$ cat config.mk
export PLATFORM = asap7
export DESIGN_NAME = sva_result_collector
export DESIGN_NICKNAME = d
export VERILOG_FILES = /design/src/rtl/sva_result_collector.sv
export SDC_FILE = /design/constraint.sdc
export NUM_CORES = 1
export LEC_CHECK = 0
export CORE_ASPECT_RATIO = 1.4
export CORE_MARGIN = 0.75
export CORE_UTILIZATION = 44
export CORNER = BC
export CTS_CLUSTER_SIZE = 14
export DETAILED_ROUTE_END_ITERATION = 8
export DONT_BUFFER_PORTS = 1
export GPL_TIMING_DRIVEN = 0
export SLEW_MARGIN = 20
export SYNTH_ARGS = -nofsm -noshare
export SYNTH_HDL_FRONTEND = slang
export SYNTH_SLANG_ARGS = --single-unit
export TNS_END_PERCENT = 1
$ cat constraint.sdc
# times in ps, capacitances in fF
create_clock -name sys_clk -period 775 [get_ports sys_clk]
set_input_delay 155 -clock sys_clk [delete_from_list [all_inputs] [get_ports sys_clk]]
set_output_delay 155 -clock sys_clk [all_outputs]
set_load 2 [all_outputs]
$ cat src/rtl/sva_result_collector.sv
// Collects SVA checker event pulses over a start/stop run window and presents
// a final verdict through a valid/ready report handshake once the checker is idle.
module sva_result_collector #(
    parameter int unsigned CNT_WIDTH    = 16,
    parameter int unsigned PERIOD_WIDTH = 16,
    parameter int unsigned FAIL_LIMIT   = 1
) (
    input  logic                    sys_clk,
    input  logic                    sys_rst,
    input  logic                    start,
    input  logic                    stop,
    input  logic                    gclk_posedge_flag,
    input  logic                    busy,
    input  logic                    succ,
    input  logic                    fail,
    input  logic                    lazy_succ,
    output logic [CNT_WIDTH-1:0]    succ_cnt,
    output logic [CNT_WIDTH-1:0]    fail_cnt,
    output logic [CNT_WIDTH-1:0]    lazy_cnt,
    output logic [PERIOD_WIDTH-1:0] period_cnt,
    output logic                    first_fail_valid,
    output logic [PERIOD_WIDTH-1:0] first_fail_period,
    output logic                    abort,
    output logic                    report_valid,
    input  logic                    report_ready,
    output logic [1:0]              verdict
);

    typedef enum logic [1:0] {StIdle, StRun, StDrain, StReport} state_e;

    localparam logic [CNT_WIDTH-1:0] CntMax   = '1;
    localparam logic [CNT_WIDTH-1:0] LimitVal = CNT_WIDTH'(FAIL_LIMIT);

    state_e                  state_q, state_d;
    logic [CNT_WIDTH-1:0]    succ_d, fail_d, lazy_d;
    logic [PERIOD_WIDTH-1:0] period_d, first_fail_period_d;
    logic                    first_fail_valid_d, abort_d, report_valid_d;
    logic [1:0]              verdict_d;
    logic                    clear, count;

    function automatic logic [CNT_WIDTH-1:0] sat_inc(input logic [CNT_WIDTH-1:0] v,
                                                     input logic en);
        return (en && (v != CntMax)) ? v + 1'b1 : v;
    endfunction

    always_comb begin
        state_d             = state_q;
        succ_d              = succ_cnt;
        fail_d              = fail_cnt;
        lazy_d              = lazy_cnt;
        period_d            = period_cnt;
        first_fail_valid_d  = first_fail_valid;
        first_fail_period_d = first_fail_period;
        abort_d             = abort;
        report_valid_d      = 1'b0;
        verdict_d           = 2'b00;
        clear               = 1'b0;
        count               = 1'b0;

        unique case (state_q)
            StIdle: begin
                if (start) begin
                    clear   = 1'b1;
                    state_d = StRun;
                end
            end
            StRun: begin
                if (start) begin
                    clear = 1'b1;
                end else begin
                    count = 1'b1;
                    if (gclk_posedge_flag) period_d = period_cnt + 1'b1;
                    if (stop) state_d = StDrain;
                end
            end
            StDrain: begin
                count = 1'b1;
                if (!busy) state_d = StReport;
            end
            StReport: begin
                if (report_ready) state_d = StIdle;
            end
            default: state_d = StIdle;
        endcase

        if (clear) begin
            succ_d              = '0;
            fail_d              = '0;
            lazy_d              = '0;
            period_d            = '0;
            first_fail_valid_d  = 1'b0;
            first_fail_period_d = '0;
            abort_d             = 1'b0;
        end

        if (count) begin
            succ_d = sat_inc(succ_cnt, succ);
            fail_d = sat_inc(fail_cnt, fail);
            lazy_d = sat_inc(lazy_cnt, lazy_succ);
            // Capture uses the pre-increment period so a coincident edge is not counted.
            if (fail && !first_fail_valid) begin
                first_fail_valid_d  = 1'b1;
                first_fail_period_d = period_cnt;
            end
        end

        if ((state_q == StRun) && !start && (FAIL_LIMIT != 0) && (fail_d >= LimitVal)) begin
            abort_d = 1'b1;
            state_d = StDrain;
        end

        if (state_d == StReport) begin
            report_valid_d = 1'b1;
            if (fail_d != '0) begin
                verdict_d = 2'b10;
            end else if ((succ_d != '0) || (lazy_d != '0)) begin
                verdict_d = 2'b01;
            end else begin
                verdict_d = 2'b11;
            end
        end
    end

    always_ff @(posedge sys_clk) begin
        if (sys_rst) begin
            state_q           <= StIdle;
            succ_cnt          <= '0;
            fail_cnt          <= '0;
            lazy_cnt          <= '0;
            period_cnt        <= '0;
            first_fail_valid  <= 1'b0;
            first_fail_period <= '0;
            abort             <= 1'b0;
            report_valid      <= 1'b0;
            verdict           <= 2'b00;
        end else begin
            state_q           <= state_d;
            succ_cnt          <= succ_d;
            fail_cnt          <= fail_d;
            lazy_cnt          <= lazy_d;
            period_cnt        <= period_d;
            first_fail_valid  <= first_fail_valid_d;
            first_fail_period <= first_fail_period_d;
            abort             <= abort_d;
            report_valid      <= report_valid_d;
            verdict           <= verdict_d;
        end
    end

endmodule

$ cat asap7_excerpts/config.mk
# Some lines of asap7/config.mk
# A value set with ?= is a default, which the design's own settings replace.
export DONT_USE_CELLS          = *x1p*_ASAP7* *xp*_ASAP7*
export DONT_USE_CELLS          += SDF* ICG*
export MIN_ROUTING_LAYER       ?= M2
export MIN_CLK_ROUTING_LAYER   ?= M4
export MAX_ROUTING_LAYER       ?= M7
$ cat asap7_excerpts/tech.lef
# Some lines of asap7/lef/asap7_tech_1x_201209.lef
LAYER M2
  TYPE ROUTING ;
  DIRECTION HORIZONTAL ;
  WIDTH 0.018 ;
  PITCH 0.045 0.036 ;
END M2
LAYER M3
  TYPE ROUTING ;
  DIRECTION VERTICAL ;
  PITCH 0.036 ;
  WIDTH 0.018 ;
END M3
LAYER M4
  TYPE ROUTING ;
  DIRECTION HORIZONTAL ;
  PITCH 0.048 ;
  WIDTH 0.024 ;
END M4
LAYER M5
  TYPE ROUTING ;
  DIRECTION VERTICAL ;
  PITCH 0.048 ;
  WIDTH 0.024 ;
END M5
LAYER M6
  TYPE ROUTING ;
  DIRECTION HORIZONTAL ;
  PITCH 0.064 ;
  WIDTH 0.032 ;
END M6
LAYER M7
  TYPE ROUTING ;
  DIRECTION VERTICAL ;
  PITCH 0.064 ;
  WIDTH 0.032 ;
  TYPE ROUTING ;
  DIRECTION VERTICAL ;
END M7
# Some lines of asap7/lef/asap7sc7p5t_28_R_1x_220121a.lef
SITE asap7sc7p5t
  CLASS CORE ;
  SIZE 0.054 BY 0.270 ;
END asap7sc7p5t
$ cat asap7_excerpts/setRC.tcl
# Some lines of asap7/setRC.tcl
# Resistance in kohm and capacitance in fF, per um of wire. Final timing uses extracted values instead.
set_layer_rc -layer M2 -resistance 4.62311E-02 -capacitance 1.84542E-01
set_layer_rc -layer M3 -resistance 3.63251E-02 -capacitance 1.53955E-01
set_layer_rc -layer M4 -resistance 2.03083E-02 -capacitance 1.89434E-01
set_layer_rc -layer M5 -resistance 1.93005E-02 -capacitance 1.71593E-01
set_layer_rc -layer M6 -resistance 1.18619E-02 -capacitance 1.76146E-01
set_layer_rc -layer M7 -resistance 1.25311E-02 -capacitance 1.47030E-01
set_wire_rc -signal -resistance 3.23151E-02 -capacitance 1.73323E-01
set_wire_rc -clock -resistance 5.13971E-02 -capacitance 1.44549E-01
$ cat asap7_excerpts/cells.lib
/* Parts of the Liberty data used for synthesis and timing (excerpt, values as in the source). It
   holds, for a selection of cell families, the type with the most total area after synthesis of run
   1. It also covers part of the worst setup path after synthesis of run 1. Some of that path's arcs
   have their delay table, with only the index points near the path's slews and loads. Further
   tables are examples, with their first few index points only. All files have the units and
   conditions of the first. Other cells, attributes and tables are omitted. */
/* asap7/lib/NLDM/asap7sc7p5t_AO_RVT_FF_nldm_211120.lib.gz */
library (asap7sc7p5t_AO_RVT_FF_nldm_211120) {
  delay_model : table_lookup;
  capacitive_load_unit (1,ff);
  leakage_power_unit : "1pW";
  time_unit : "1ps";
  voltage_unit : "1V";
  nom_temperature : 0;
  nom_voltage : 0.77;
  operating_conditions (PVT_0P77V_0C) {
    process : 1;
    temperature : 0;
    voltage : 0.77;
  }
  cell (AO21x1_ASAP7_75t_R) {
    area : 0.08748;
    leakage_power () {
      value : 82.0151;
    }
    pin (Y) {
      direction : output;
      function : "(A1 * A2) + (B)";
    }
    pin (A1) {
      direction : input;
      capacitance : 0.620008;
    }
    pin (A2) {
      direction : input;
      capacitance : 0.634173;
    }
    pin (B) {
      direction : input;
      capacitance : 0.634463;
    }
  }
}
/* asap7/lib/NLDM/asap7sc7p5t_INVBUF_RVT_FF_nldm_220122.lib.gz */
library (asap7sc7p5t_INVBUF_RVT_FF_nldm_211120) {
  lu_table_template (delay_template_7x7_x1) {
    variable_1 : input_net_transition;
    variable_2 : total_output_net_capacitance;
  }
  power_lut_template (power_template_7x7_x1) {
    variable_1 : input_transition_time;
    variable_2 : total_output_net_capacitance;
  }
  cell (BUFx3_ASAP7_75t_R) {
    area : 0.08748;
    pin (Y) {
      direction : output;
      function : "A";
      timing () {
        related_pin : "A";
        timing_sense : positive_unate;
        timing_type : combinational;
        cell_fall (delay_template_7x7_x1) {
          index_1 ("5, 10");
          index_2 ("1.44, 2.88, 5.76, 11.52");
          values ( \
            "12.1753, 13.7857, 16.5021, 21.2998", \
            "13.7892, 15.4008, 18.1104, 22.91" \
          );
        }
      }
    }
    pin (A) {
      direction : input;
      capacitance : 0.693513;
    }
  }
  cell (INVx1_ASAP7_75t_R) {
    area : 0.04374;
    leakage_power () {
      value : 32.6162;
    }
    pin (Y) {
      direction : output;
      function : "!A";
      internal_power () {
        related_pin : "A";
        rise_power (power_template_7x7_x1) {
          index_1 ("5, 10");
          index_2 ("0.72, 1.44");
          values ( \
            "0.156114, 0.160783", \
            "0.150311, 0.153121" \
          );
        }
      }
    }
    pin (A) {
      direction : input;
      capacitance : 0.683716;
    }
  }
}
/* asap7/lib/NLDM/asap7sc7p5t_SIMPLE_RVT_FF_nldm_211120.lib.gz */
library (asap7sc7p5t_SIMPLE_RVT_FF_nldm_250407) {
  lu_table_template (delay_template_7x7) {
    variable_1 : input_net_transition;
    variable_2 : total_output_net_capacitance;
  }
  cell (AND2x2_ASAP7_75t_R) {
    area : 0.08748;
    cell_leakage_power : 91.3895;
    leakage_power () {
      value : 91.3895;
    }
    pin (Y) {
      direction : output;
      function : "(A * B)";
    }
    pin (A) {
      direction : input;
      capacitance : 0.565527;
    }
    pin (B) {
      direction : input;
      capacitance : 0.577011;
    }
  }
  cell (AND2x4_ASAP7_75t_R) {
    area : 0.1458;
    pin (Y) {
      direction : output;
      function : "(A * B)";
      timing () {
        related_pin : "B";
        timing_sense : positive_unate;
        timing_type : combinational;
        cell_rise (delay_template_7x7) {
          index_1 ("5, 10, 20");
          index_2 ("2.88, 5.76, 11.52");
          values ( \
            "14.0492, 16.5452, 20.8609", \
            "15.5063, 17.9984, 22.314", \
            "18.0845, 20.5913, 24.9055" \
          );
        }
      }
    }
    pin (A) {
      direction : input;
      capacitance : 1.12829;
    }
    pin (B) {
      direction : input;
      capacitance : 1.0873;
    }
  }
  cell (OR3x1_ASAP7_75t_R) {
    area : 0.08748;
    cell_leakage_power : 72.8067;
    leakage_power () {
      value : 72.8067;
    }
    pin (Y) {
      direction : output;
      function : "(A) + (B) + (C)";
    }
    pin (A) {
      direction : input;
      capacitance : 0.653695;
    }
    pin (B) {
      direction : input;
      capacitance : 0.613187;
    }
    pin (C) {
      direction : input;
      capacitance : 0.646268;
    }
  }
  cell (OR5x1_ASAP7_75t_R) {
    area : 0.11664;
    pin (Y) {
      direction : output;
      function : "(A) + (B) + (C) + (D) + (E)";
      timing () {
        related_pin : "D";
        timing_sense : positive_unate;
        timing_type : combinational;
        cell_fall (delay_template_7x7) {
          index_1 ("10, 20");
          index_2 ("2.88, 5.76, 11.52");
          values ( \
            "40.2692, 48.7728, 63.4906", \
            "41.9195, 50.4247, 65.15" \
          );
        }
      }
    }
    pin (A) {
      direction : input;
      capacitance : 0.56734;
    }
    pin (B) {
      direction : input;
      capacitance : 0.522478;
    }
    pin (C) {
      direction : input;
      capacitance : 0.520474;
    }
    pin (D) {
      direction : input;
      capacitance : 0.52088;
    }
    pin (E) {
      direction : input;
      capacitance : 0.561649;
    }
  }
  cell (XNOR2x1_ASAP7_75t_R) {
    area : 0.17496;
    pin (Y) {
      direction : output;
      function : "(A * B) + (!A * !B)";
      timing () {
        related_pin : "B";
        timing_sense : non_unate;
        timing_type : combinational;
        cell_rise (delay_template_7x7) {
          index_1 ("10, 20");
          index_2 ("0.72, 1.44");
          values ( \
            "8.69749, 10.626", \
            "10.4827, 12.7339" \
          );
        }
      }
    }
    pin (A) {
      direction : input;
      capacitance : 1.68122;
    }
    pin (B) {
      direction : input;
      capacitance : 1.69924;
    }
  }
}
/* asap7/lib/NLDM/asap7sc7p5t_SEQ_RVT_FF_nldm_220123.lib */
library (asap7sc7p5t_SEQ_RVT_FF_nldm_220123) {
  power_lut_template (passive_power_template_7x1) {
    variable_1 : input_transition_time;
  }
  cell (DFFHQNx1_ASAP7_75t_R) {
    area : 0.2916;
    leakage_power () {
      value : 150.698;
    }
    pin (QN) {
      direction : output;
      function : "IQN";
    }
    pin (CLK) {
      direction : input;
      capacitance : 0.52201;
      internal_power () {
        when : "(!D * !QN)";
        fall_power (passive_power_template_7x1) {
          index_1 ("5, 10");
          values ( \
            "0.729938, 0.724046" \
          );
        }
      }
    }
    pin (D) {
      direction : input;
      capacitance : 0.62135;
    }
    ff (IQN,IQNN) {
      clocked_on : "CLK";
      next_state : "!D";
    }
  }
}
# Yosys cells after proc, flatten, opt, wreduce, memory -nomap -nowiden

Cells that the tools add are included.
W data, S select, Z words.

Register bits after elaboration: 87
Input port bits: 10
Output and inout port bits: 85
Logic and storage cells: 75

Add/sub/neg operators: 4
Magnitude comparators: 1
Eq/ne operators: 7
Muxes and demuxes: 31
Bitwise gates (word level): 2
Reductions and logical operators: 19

Operators by type and width:

| kind                    | count |
|---|---|
| $mux W16                | 12 |
| $add A16 B1 Y16 const B | 4 |
| $ne A16 B16 Y1 const B  | 3 |
| $reduce_bool A16 Y1     | 3 |
| $ge A16 B1 Y1 const B   | 1 |
| $mux W2                 | 8 |
| $mux W1                 | 9 |
| $pmux W2 S4             | 1 |
| $eq A2 B2 Y1 const B    | 3 |
| $logic_and A1 B1 Y1     | 6 |
| $reduce_or A2 Y1        | 3 |
| $reduce_and A3 Y1       | 1 |
| $reduce_or A3 Y1        | 1 |
| $eq A2 B1 Y1 const B    | 1 |
| $logic_not A1 Y1        | 2 |
| $logic_not A2 Y1        | 1 |
| $not A1 Y1              | 2 |
| $pmux W1 S2             | 1 |
| $reduce_bool A2 Y1      | 1 |
| $logic_or A1 B1 Y1      | 1 |

# Logic depth before layout (Yosys ltp)

Gate-level depths: netlist of run 1.

Word-level depth: 11
Gate-level depth with buffers: 11
Depth with buffers taken out: 8

# Worst setup path before layout of run 1

Ideal clock, no wire load.

Path kind: input-to-reg
Start point: in start
End point: reg period_cnt[15]
Setup time: 14.9 ps
Data arrival time: 396.0 ps
Data required time: 760.1 ps
Path slack: 364.1 ps
Stages: 8
Buffers on the path: 1
Path through: BUFx3 -> OR5x1 -> OR4x1 -> OR5x1 -> OR5x1 -> OR4x1 -> XNOR2x1 -> AND2x4

Cells in the longest elaborated chain, start to end: 3
Elaborated cells between the ends (all ways): 5
Classes of those cells: mux (2); bitwise (1); reduce/logical (2)

Ends and longest elaborated chain:

| what                       | line   | source |
|---|---|---|
| start, declared            | 10     | `input logic start,` |
| $mux W1                    | 62, 68 |  |
| $mux W1                    | --     |  |
| $reduce_or A2 Y1 (no line) | --     |  |
| end signal, assigned       | 141    | `period_cnt <= period_d;` |
| end, declared              | 20     | `output logic [PERIOD_WIDTH-1:0] period_cnt,` |

Parallel ways exist; a longest one is shown, timed or not.
A chain may end at the register's enable or synchronous reset.

# Final worst setup path of run 1

Ends and elaborated chain as after synthesis.

# Use of the excerpt's cells after synthesis of run 1

Cells by type:

| cell                          | count | area of all instances (µm²) |
|---|---|---|
| DFFHQNx1                      | 87    | 25.369 |
| INVx1                         | 105   | 4.593 |
| AND2x2                        | 39    | 3.412 |
| OR3x1                         | 33    | 2.887 |
| AO21x1                        | 31    | 2.712 |
| OR5x1                         | 19    | 2.216 |
| XNOR2x1                       | 1     | 0.175 |
| AND2x4                        | 1     | 0.146 |
| BUFx3                         | 1     | 0.087 |
| types not in the excerpt (27) | 284   | 30.516 |
| all cells                     | 601   | 72.113 |

# Cell delays on the worst setup path before layout of run 1

Ideal clock, no wire load.

Path kind: input-to-reg
Arrival at the input port: 155.0 ps

Arc by arc:

| cell    | timing arc | edges      | input transition (ps) | load (fF) | arc delay (ps) | output arrival (ps) |
|---|---|---|---|---|---|---|
| BUFx3   | A->Y       | fall->fall | 0.0                   | 5.35      | 14.5           | 169.5 |
| OR5x1   | D->Y       | fall->fall | 12.1                  | 3.88      | 43.6           | 213.1 |
| OR4x1   | D->Y       | fall->fall | 27.5                  | 4.44      | 40.6           | 253.7 |
| OR5x1   | E->Y       | fall->fall | 28.3                  | 2.56      | 42.0           | 295.6 |
| OR5x1   | E->Y       | fall->fall | 21.3                  | 2.31      | 40.2           | 335.9 |
| OR4x1   | D->Y       | fall->fall | 20.0                  | 2.33      | 33.6           | 369.5 |
| XNOR2x1 | B->Y       | fall->rise | 18.4                  | 1.09      | 11.3           | 380.8 |
| AND2x4  | B->Y       | rise->rise | 16.6                  | 0.62      | 15.3           | 396.0 |

Data arrival time: 396.0 ps
Data required time: 760.1 ps
Path slack: 364.1 ps

==> results of run 1 <==
==> layout make-up <==
type | count | share of cell area, %
clock buffer | 14 | 3.042
clock inverter | 2 | 0.5598
buffer | 27 | 2.631
sequential | 87 | 32.47
multi-input combinational | 381 | 51.22
inverter | 106 | 5.971
tap | 110 | 4.105
==> metrics by stage <==
step	hold slack [ps]	util, %	std cells
floorplan	34.48	-	601
global placement	35.24	46.96	711
detailed placement	35.67	46.96	711
CTS	34.63	48.72	727
global route	36.03	48.72	727
finish	34.20	48.72	727
==> metal layers <==
layer,vias to the layer above,track usage (%)
M1,2129,-
M2,2993,20.30
M3,323,22.55
M4,78,3.632
M5,0,3.581
M6,0,0
M7,-,0
==> critical path: stages <==
cell	delay [ps]
BUFx3	15
OR5x1	46
OR4x1	43
OR5x1	44
OR5x1	41
OR4x1	35
XNOR2x1	12
AND2x4	16
==> sequential cells by signal, indices dropped and copies added, names as in the netlist <==
name and count:
succ_cnt 16, abort 1, report_valid 1, period_cnt 16, lazy_cnt 16, fail_cnt 16
first_fail_period 16, state_q 2, first_fail_valid 1, verdict 2
==> cell families after synthesis <==
| logic type | synth area share (%) |
|---|---|
| buffers and inverters | 9.321 |
| and+or+nand+nor | 32.11 |
| DFF | 35.18 |
| AOI/OAI and AO/OA | 22.26 |
| xor gates and xnor gates | 1.132 |
==> where the power goes <==
part           total [W]  switching [W]  internal [W]
combinational  0.0000202      0.0000140    0.00000617
sequential      0.000170     0.00000116      0.000169
clock           0.000151      0.0000658     0.0000848
total           0.000341      0.0000810      0.000260
==> worst max path at each step <==
stage	depth (start not counted)	startpoint	slack, ps	endpoint
final	8	start	406	period_cnt[15]
after global routing	8	start	405	period_cnt[15]
after CTS	8	start	409	period_cnt[15]
after detailed placement	8	start	351	period_cnt[15]
after global placement	8	start	351	period_cnt[15]
after floorplan	8	start	364	period_cnt[15]
==> layout by cell type, fill, tap and decap left out, types with 7 or more instances in the layout <==
| master | n |
|---|---|
| AO21x1 | 31 |
| DFFHQNx1 | 87 |
| OR2x2 | 13 |
| OR4x1 | 24 |
| OAI22x1 | 18 |
| BUFx4 | 9 |
| BUFx2 | 25 |
| AOI21x1 | 12 |
| AND2x2 | 39 |
| AND5x1 | 13 |
| NOR2x1 | 28 |
| OA211x2 | 13 |
| OAI21x1 | 7 |
| AND4x1 | 7 |
| INVx1 | 105 |
| OA21x2 | 23 |
| AO221x1 | 7 |
| OR3x1 | 33 |
| AND3x1 | 36 |
| NAND2x1 | 26 |
| OR5x1 | 19 |
==> flow_summary.yaml, run 1 <==
status:
  status: "finished clean"
worst_setup_path:
  worstSetupStartpointType: "input port"
  end_kind: "register"
  arrival_ps: 411
  r2r-start: "state_q[1]"
  r2r_end: "period_cnt[15]"
  reg2reg_depth: 9
  critical_path.max_fanout: 8
  critPathRequiredTime_ps: 817
  reg2reg_slack_ps: 466
  crit_type: "in2reg"
cells_and_area:
  fin_nets: 622
  area_delta_synth_final_pct: 8.350
  drive_gt1_share_pct: 23.34
  regArea_sq_um: 25.37
  fill_cells: 867
  n_antenna_cell: 0
  final_design_area_no_fill_sq_um: 78.13
  multiInputGateArea_sq_um: 40.02
power:
  ir_worst_vdd_v: 0.002034
  power_density_mw_per_mm2: 4366
  power.leakage_nw: 47.76
  total_power_w: 0.0003411
routing:
  top_layer_used: "M5"
  drt-wirelength-per-cell_um: 2.418
  antenna_left: 0
  viasPerCell: 7.597
  dr_wl_m3_um: 925
  wl_m4_um: 163
  wl_m2_um: 593
  drc: 0
  finalWirelength_um: 1758
  dr.pass1.iters: 4
  vias: 5523
  drtIter0Drc: 107
logic_synthesis:
  synthFlopType: "DFFHQNx1"
  syn_nets: 611
  yosys-top-cells-count: "INVx1 (105), DFFHQNx1 (87), AND2x2 (39), AND3x1 (36), OR3x1 (33)"
  synthCells: 601
  yosysUniqueCellTypes: 36
  seq_area_frac_synth_pct: 35.18
  ys_seq_elements: 87
  yosysTopAreaCellShare_pct: 35.18
  yosys.cell_count.top_type: "INVx1"
  synth_area_sq_um: 72.11
  yosys_warnings: 1
  synth_top_area_cell: "DFFHQNx1"
  syn_area_per_cell_sq_um: 0.1200
  synth.area.top_cells: "DFFHQNx1 (35%), INVx1 (6.4%), AND2x2 (4.7%)"
  async_flop_share_pct: 0
die:
  io_pins: 95
  core_sq_um: 160.4
  die_area_sq_um: 205.1
  start_util_pct: 44.96
  std_cell_rows: 55
  die_x_um: 12.32
  die_h_um: 16.65
grt:
  grt_overflow: 0
  grt_pass1_vias: 5129
  grt_pass1_wl_um: 2650
  grt_max_degree: 16
  grtUsageTotal_pct: 10.34
min_path:
  holdPathEnd: "first_fail_period[15]"
  hold_depth: 1
  hp-class: "reg2reg"
  min_from: "period_cnt[15]"
placed_design:
  place_area_sq_um: 75.32
  dp_hpwl_um: 1368
  pre_cts_ws_ps: 350.5
  portBuffers: 0
  place_congestion: 0.6280
clocking:
  numCtsBuffers: 9
  cts_max_level: 3
  cts.hold.buffers_added: 0
  clk_path_buf_depth: 2
  tritoncts: "built"
  cts_sinks: 87
  path_clk_slew_ps: 21
  cts-root-buf: "BUFx4"
  post-cts-setup-buffer-count: 0
  insertion_delay_ps: 50
  cts_resized: 0
sta:
  period_needed_ps: 368.9
  tightest_slew_ps: 73.94
  rsz0062_at_grt: "false"
  final_hold_viol_count: 0
  setup_tns_ps: 0
  drv_slew: 0
  fin_skew_ps: 3.708
  min_period_over_period_pct: 47.60
  max_freq_mhz: 2711
  finalSetupViolCount: 0
  fin_ws_ps: 406.1
  relSlewSlack_pct: 76.89
job:
  max_cap_violations: 0
(Power assumes the default switching activity.)
==> inputs of run 2 (changes only) <==
Clock period 775 ps to 310 ps, I/O delays scaled along.
==> flow_summary.yaml, run 2 (same netlist as run 1, synthesis figures left out) <==
worst_setup_path:
  crit_type: "reg2reg"
  critPathRequiredTime_ps: 359
  reg2reg_depth: 9
  worstSetupStartpointType: "register"
  arrival_ps: 350
  r2r-start: "fail_cnt[13]"
  end_kind: "register"
  startpoint: "fail_cnt[13]"
  critical_path.max_fanout: 7
placed_design:
  portBuffers: 0
  dp_hpwl_um: 1360
  place_inst: 711
  place_congestion: 0.6300
clocking:
  numCtsBuffers: 9
  insertion_delay_ps: 51
  cts.hold.buffers_added: 0
  path_clk_slew_ps: 21
  cts_sinks: 87
  cts-root-buf: "BUFx4"
  tritoncts: "built"
  cts_max_level: 3
  clk_path_buf_depth: 2
routing:
  dr_wl_m3_um: 924
  drtIter0Drc: 150
  viasPerCell: 7.646
  wl_m4_um: 169
  dr.pass1.iters: 4
  drt-wirelength-per-cell_um: 2.409
  drc: 0
  antenna_left: 0
  vias: 5574
  wl_m2_um: 581
  finalWirelength_um: 1756
  top_layer_used: "M5"
cells_and_area:
  final_core_util_pct: 48.17
  final_cell_mix: "INVx1 (105), DFFHQNx1 (87), AND2x2 (39)"
  drive_gt1_share_pct: 23.75
  area_delta_synth_final_pct: 7.137
  mostFrequentLayoutCell: "INVx1"
  final_cell_count_no_fill: 729
  fill_cells: 874
  fin_nets: 624
  n_antenna_cell: 0
die:
  core_sq_um: 160.4
  std_cell_rows: 55
  io_pins: 95
  die_x_um: 12.32
  start_util_pct: 44.96
  die_area_sq_um: 205.1
  die_h_um: 16.65
power:
  power.leakage_nw: 47.16
  power_density_mw_per_mm2: 9730
  ir_worst_vdd_v: 0.003781
sta:
  relSlewSlack_pct: 76.38
  fin_skew_ps: 3.903
  drv_slew: 0
  min_period_over_period_pct: 96.96
  rsz0062_at_grt: "false"
  finalSetupViolCount: 0
  period_needed_ps: 300.6
  final_hold_viol_count: 0
  max_freq_mhz: 3327
  tightest_slew_ps: 75.59
  worst_hold_slack_ps: 23.20
status:
  status: "finished clean"
grt:
  grtUsageTotal_pct: 10.41
  grt_max_degree: 16
  grt_pass1_wl_um: 2684
  grt_pass1_vias: 5196
  grt_overflow: 0
min_path:
  min_from: "gclk_posedge_flag"
  hp-class: "in2reg"
  hold_depth: 2
job:
  max_cap_violations: 0
==> run 2: cell count changes in the layout (fill, tap and decap cells not counted), sizes merged <==
cell / previous run / this run
BUF: 41 / 40
INV: 107 / 111
CKINVDC: 1 / 0
==> run 2: cell type report <==
class / instances / area (sq um) / area share [%]
clock buffer: 11 / 1.268 / 1.642
buffer: 27 / 2.056 / 2.661
inverter: 106 / 4.666 / 6.039
sequential: 87 / 25.37 / 32.84
tap: 110 / 3.208 / 4.152
clock inverter: 5 / 0.4811 / 0.6228
timing repair buffer: 2 / 0.1750 / 0.2265
multi-input combinational: 381 / 40.04 / 51.82
==> run 2: worst paths after layout <==
kind / endpoint / slack, ps
setup reg to reg: abort / 9
hold reg to reg: first_fail_period[9] / 36
hold / removal: period_cnt[0] / 23
setup / recovery: abort / 9
==> run 2: per-layer routing <==
metal | vias to the layer above | global-route usage (%)
M7 | - | 0
M6 | 0 | 0
M5 | 0 | 3.738
M4 | 89 | 3.965
M3 | 371 | 22.33
M2 | 2981 | 20.47
M1 | 2133 | -
==> run 2: critical path, cell delays in order, from the launching register on <==
cell	delay (ps)
DFFHQNx1	51
OR4x1	39
OR3x1	27
OA211x2	27
BUFx2	22
AO21x1	21
AO221x1	21
OR4x1	31
OR3x1	32
AO32x1	27
==> run 2: what timing repair did <==
action                     in CTS  in global routing
resized for setup               0                  1
setup endpoints to repair       0                  2
setup buffers                   0                  2
==> run 2: per-stage QoR <==
stage                     setup slack (ps)  area, sq um  setup TNS, ps  total power, W
after floorplan                     0.9476        72.11              0       0.0004849
after global placement              -13.11        75.32         -44.75       0.0004933
after detailed placement            -13.97        75.32         -50.66       0.0004936
after CTS                            2.341        77.07              0       0.0007546
after global routing                 1.867        77.26              0       0.0007690
final                                9.425        77.26              0       0.0007517
==> run 2: power by group <==
| part | total (W) | switching [W] | internal [W] |
|---|---|---|---|
| combinational | 0.0000508 | 0.0000353 | 0.0000155 |
| sequential | 0.000426 | 0.00000296 | 0.000423 |
| clock | 0.000275 | 0.000164 | 0.000111 |
==> inputs of run 3 (changes only) <==
Settings changed: CELL_PAD_IN_SITES_DETAIL_PLACEMENT from default to 0, CELL_PAD_IN_SITES_GLOBAL_PLACEMENT from default to 1, PLACE_DENSITY_LB_ADDON from default to 0.1.
==> flow_summary.yaml, run 3 (same netlist as run 1, synthesis figures left out) <==
worst_setup_path:
  r2r-start: "state_q[1]"
  slowest_delay_ps: 46
  crit_slowest_cell: "OR5x1"
  worstSetupStartpointType: "register"
  reg2reg_depth: 9
  end_kind: "register"
  reg2reg_slack_ps: 6
  crit_path_frequent_cell: "OR5x1"
  crit_chain: "BUFx6f > INVx3 > OR5x1 > OR4x2 > OR3x1 > OR5x1 > OR5x1 > NAND2x1 > AND3x1"
  r2r_end: "period_cnt[14]"
  critical_path.max_fanout: 8
  crit_type: "reg2reg"
  critPathRequiredTime_ps: 353
  startpoint: "state_q[1]"
  arrival_ps: 346
  cp-endpoint: "period_cnt[14]"
routing:
  wl_m4_um: 169
  wl_m2_um: 637
  viasPerCell: 7.628
  vias: 5576
  drt-wirelength-per-cell_um: 2.445
  finalWirelength_um: 1787
  drc: 0
  dr_wl_m3_um: 919
  drtIter0Drc: 104
  dr.pass1.iters: 4
  antenna_left: 0
grt:
  grt_pass1_vias: 5123
  grt_overflow: 0
  grtUsageTotal_pct: 10.47
  grt_pass1_wl_um: 2710
  grt_max_degree: 19
die:
  start_util_pct: 44.96
  die_x_um: 12.32
  std_cell_rows: 55
  io_pins: 95
  die_area_sq_um: 205.1
  die_h_um: 16.65
  core_sq_um: 160.4
sta:
  min_period_over_period_pct: 97.99
  finalSetupViolCount: 0
  fin_ws_ps: 6.241
  tightest_slew_ps: 75.07
  fin_skew_ps: 4.777
  final_hold_viol_count: 0
  relSlewSlack_pct: 76.54
  drv_slew: 0
  max_freq_mhz: 3292
  period_needed_ps: 303.8
clocking:
  path_clk_slew_ps: 24
  cts_sinks: 87
  tritoncts: "built"
  numCtsBuffers: 9
  cts_max_level: 3
  cts-root-buf: "BUFx4"
  clk_path_buf_depth: 2
  insertion_delay_ps: 52
cells_and_area:
  final_cell_mix: "INVx1 (105), DFFHQNx1 (87), AND2x2 (39)"
  mostFrequentLayoutCell: "INVx1"
  area_delta_synth_final_pct: 8.026
  multiInputGateArea_sq_um: 40.04
  drive_gt1_share_pct: 23.99
  n_antenna_cell: 0
  regArea_sq_um: 25.37
  final_cell_count_no_fill: 731
  fin_nets: 626
  final_core_util_pct: 48.57
  fill_cells: 855
power:
  power.leakage_nw: 47.53
  power_density_mw_per_mm2: 9778
  ir_worst_vdd_v: 0.004707
  total_power_w: 0.0007617
placed_design:
  pre_cts_ws_ps: -14.10
  portBuffers: 0
  place_congestion: 0.5522
  dp_hpwl_um: 1359
  place_inst: 711
min_path:
  hp-class: "in2reg"
job:
  max_cap_violations: 0
status:
  status: "finished clean"
==> run 3: cell count changes in the layout (fill, tap and decap cells not counted), sizes merged <==
cell / change
CKINVDC: +2
==> run 3: how the worst min path moves through the flow <==
| stage | to | cells past startpoint | from |
|---|---|---|---|
| CTS | period_cnt[0] | 2 | gclk_posedge_flag |
| global route | period_cnt[0] | 2 | gclk_posedge_flag |
| detailed placement | first_fail_period[15] | 1 | period_cnt[15] |
| floorplan | first_fail_period[10] | 1 | first_fail_period[10] |
| finish | period_cnt[0] | 2 | gclk_posedge_flag |
| global placement | first_fail_period[2] | 1 | first_fail_period[2] |
==> run 3: worst max-delay path: cells and delay by family (launching register included) <==
kind | cells | cell delay, ps
and+or+nand+nor | 7 | 226
DFF | 1 | 41
buffers and inverters | 2 | 24
==> run 3: layer usage <==
| layer | up-vias | track usage [%] | part of all wire (%) |
|---|---|---|---|
| M1 | 2138 | - | - |
| M2 | 3050 | 22.33 | 36 |
| M3 | 328 | 22.14 | 51 |
| M4 | 60 | 3.102 | 9.5 |
| M5 | 0 | 3.229 | 3.4 |
| M6 | 0 | 0 | 0 |
| M7 | - | 0 | 0 |
==> run 3: cell type report <==
type | instances | area share (%)
clock inverter | 7 | 1.666
timing repair buffer | 4 | 0.4492
sequential | 87 | 32.57
buffer | 27 | 2.639
multi-input combinational | 381 | 51.39
tap | 110 | 4.118
clock buffer | 9 | 1.179
inverter | 106 | 5.989
==> run 3: power breakdown <==
part           switching, W   total, W  internal, W
clock network      0.000190   0.000285    0.0000947
logic             0.0000356  0.0000511    0.0000155
registers        0.00000285   0.000425     0.000423
==> run 3: per-stage QoR <==
stage / hold slack (ps) / area [sq um] / setup TNS, ps
after floorplan: 34.48 / 72.11 / 0
after global placement: 35.26 / 75.32 / -45.88
after detailed placement: 35.56 / 75.32 / -50.64
after CTS: 20.04 / 77.54 / 0
after global routing: 19.32 / 77.90 / -1.802
final: 21.87 / 77.90 / 0
==> run 3: timing repair <==
action / in CTS / in global routing
resized for setup: 0 / 1
endpoints found under the setup margin: 0 / 2
hold buffers: 0 / 0
setup buffers: 0 / 4
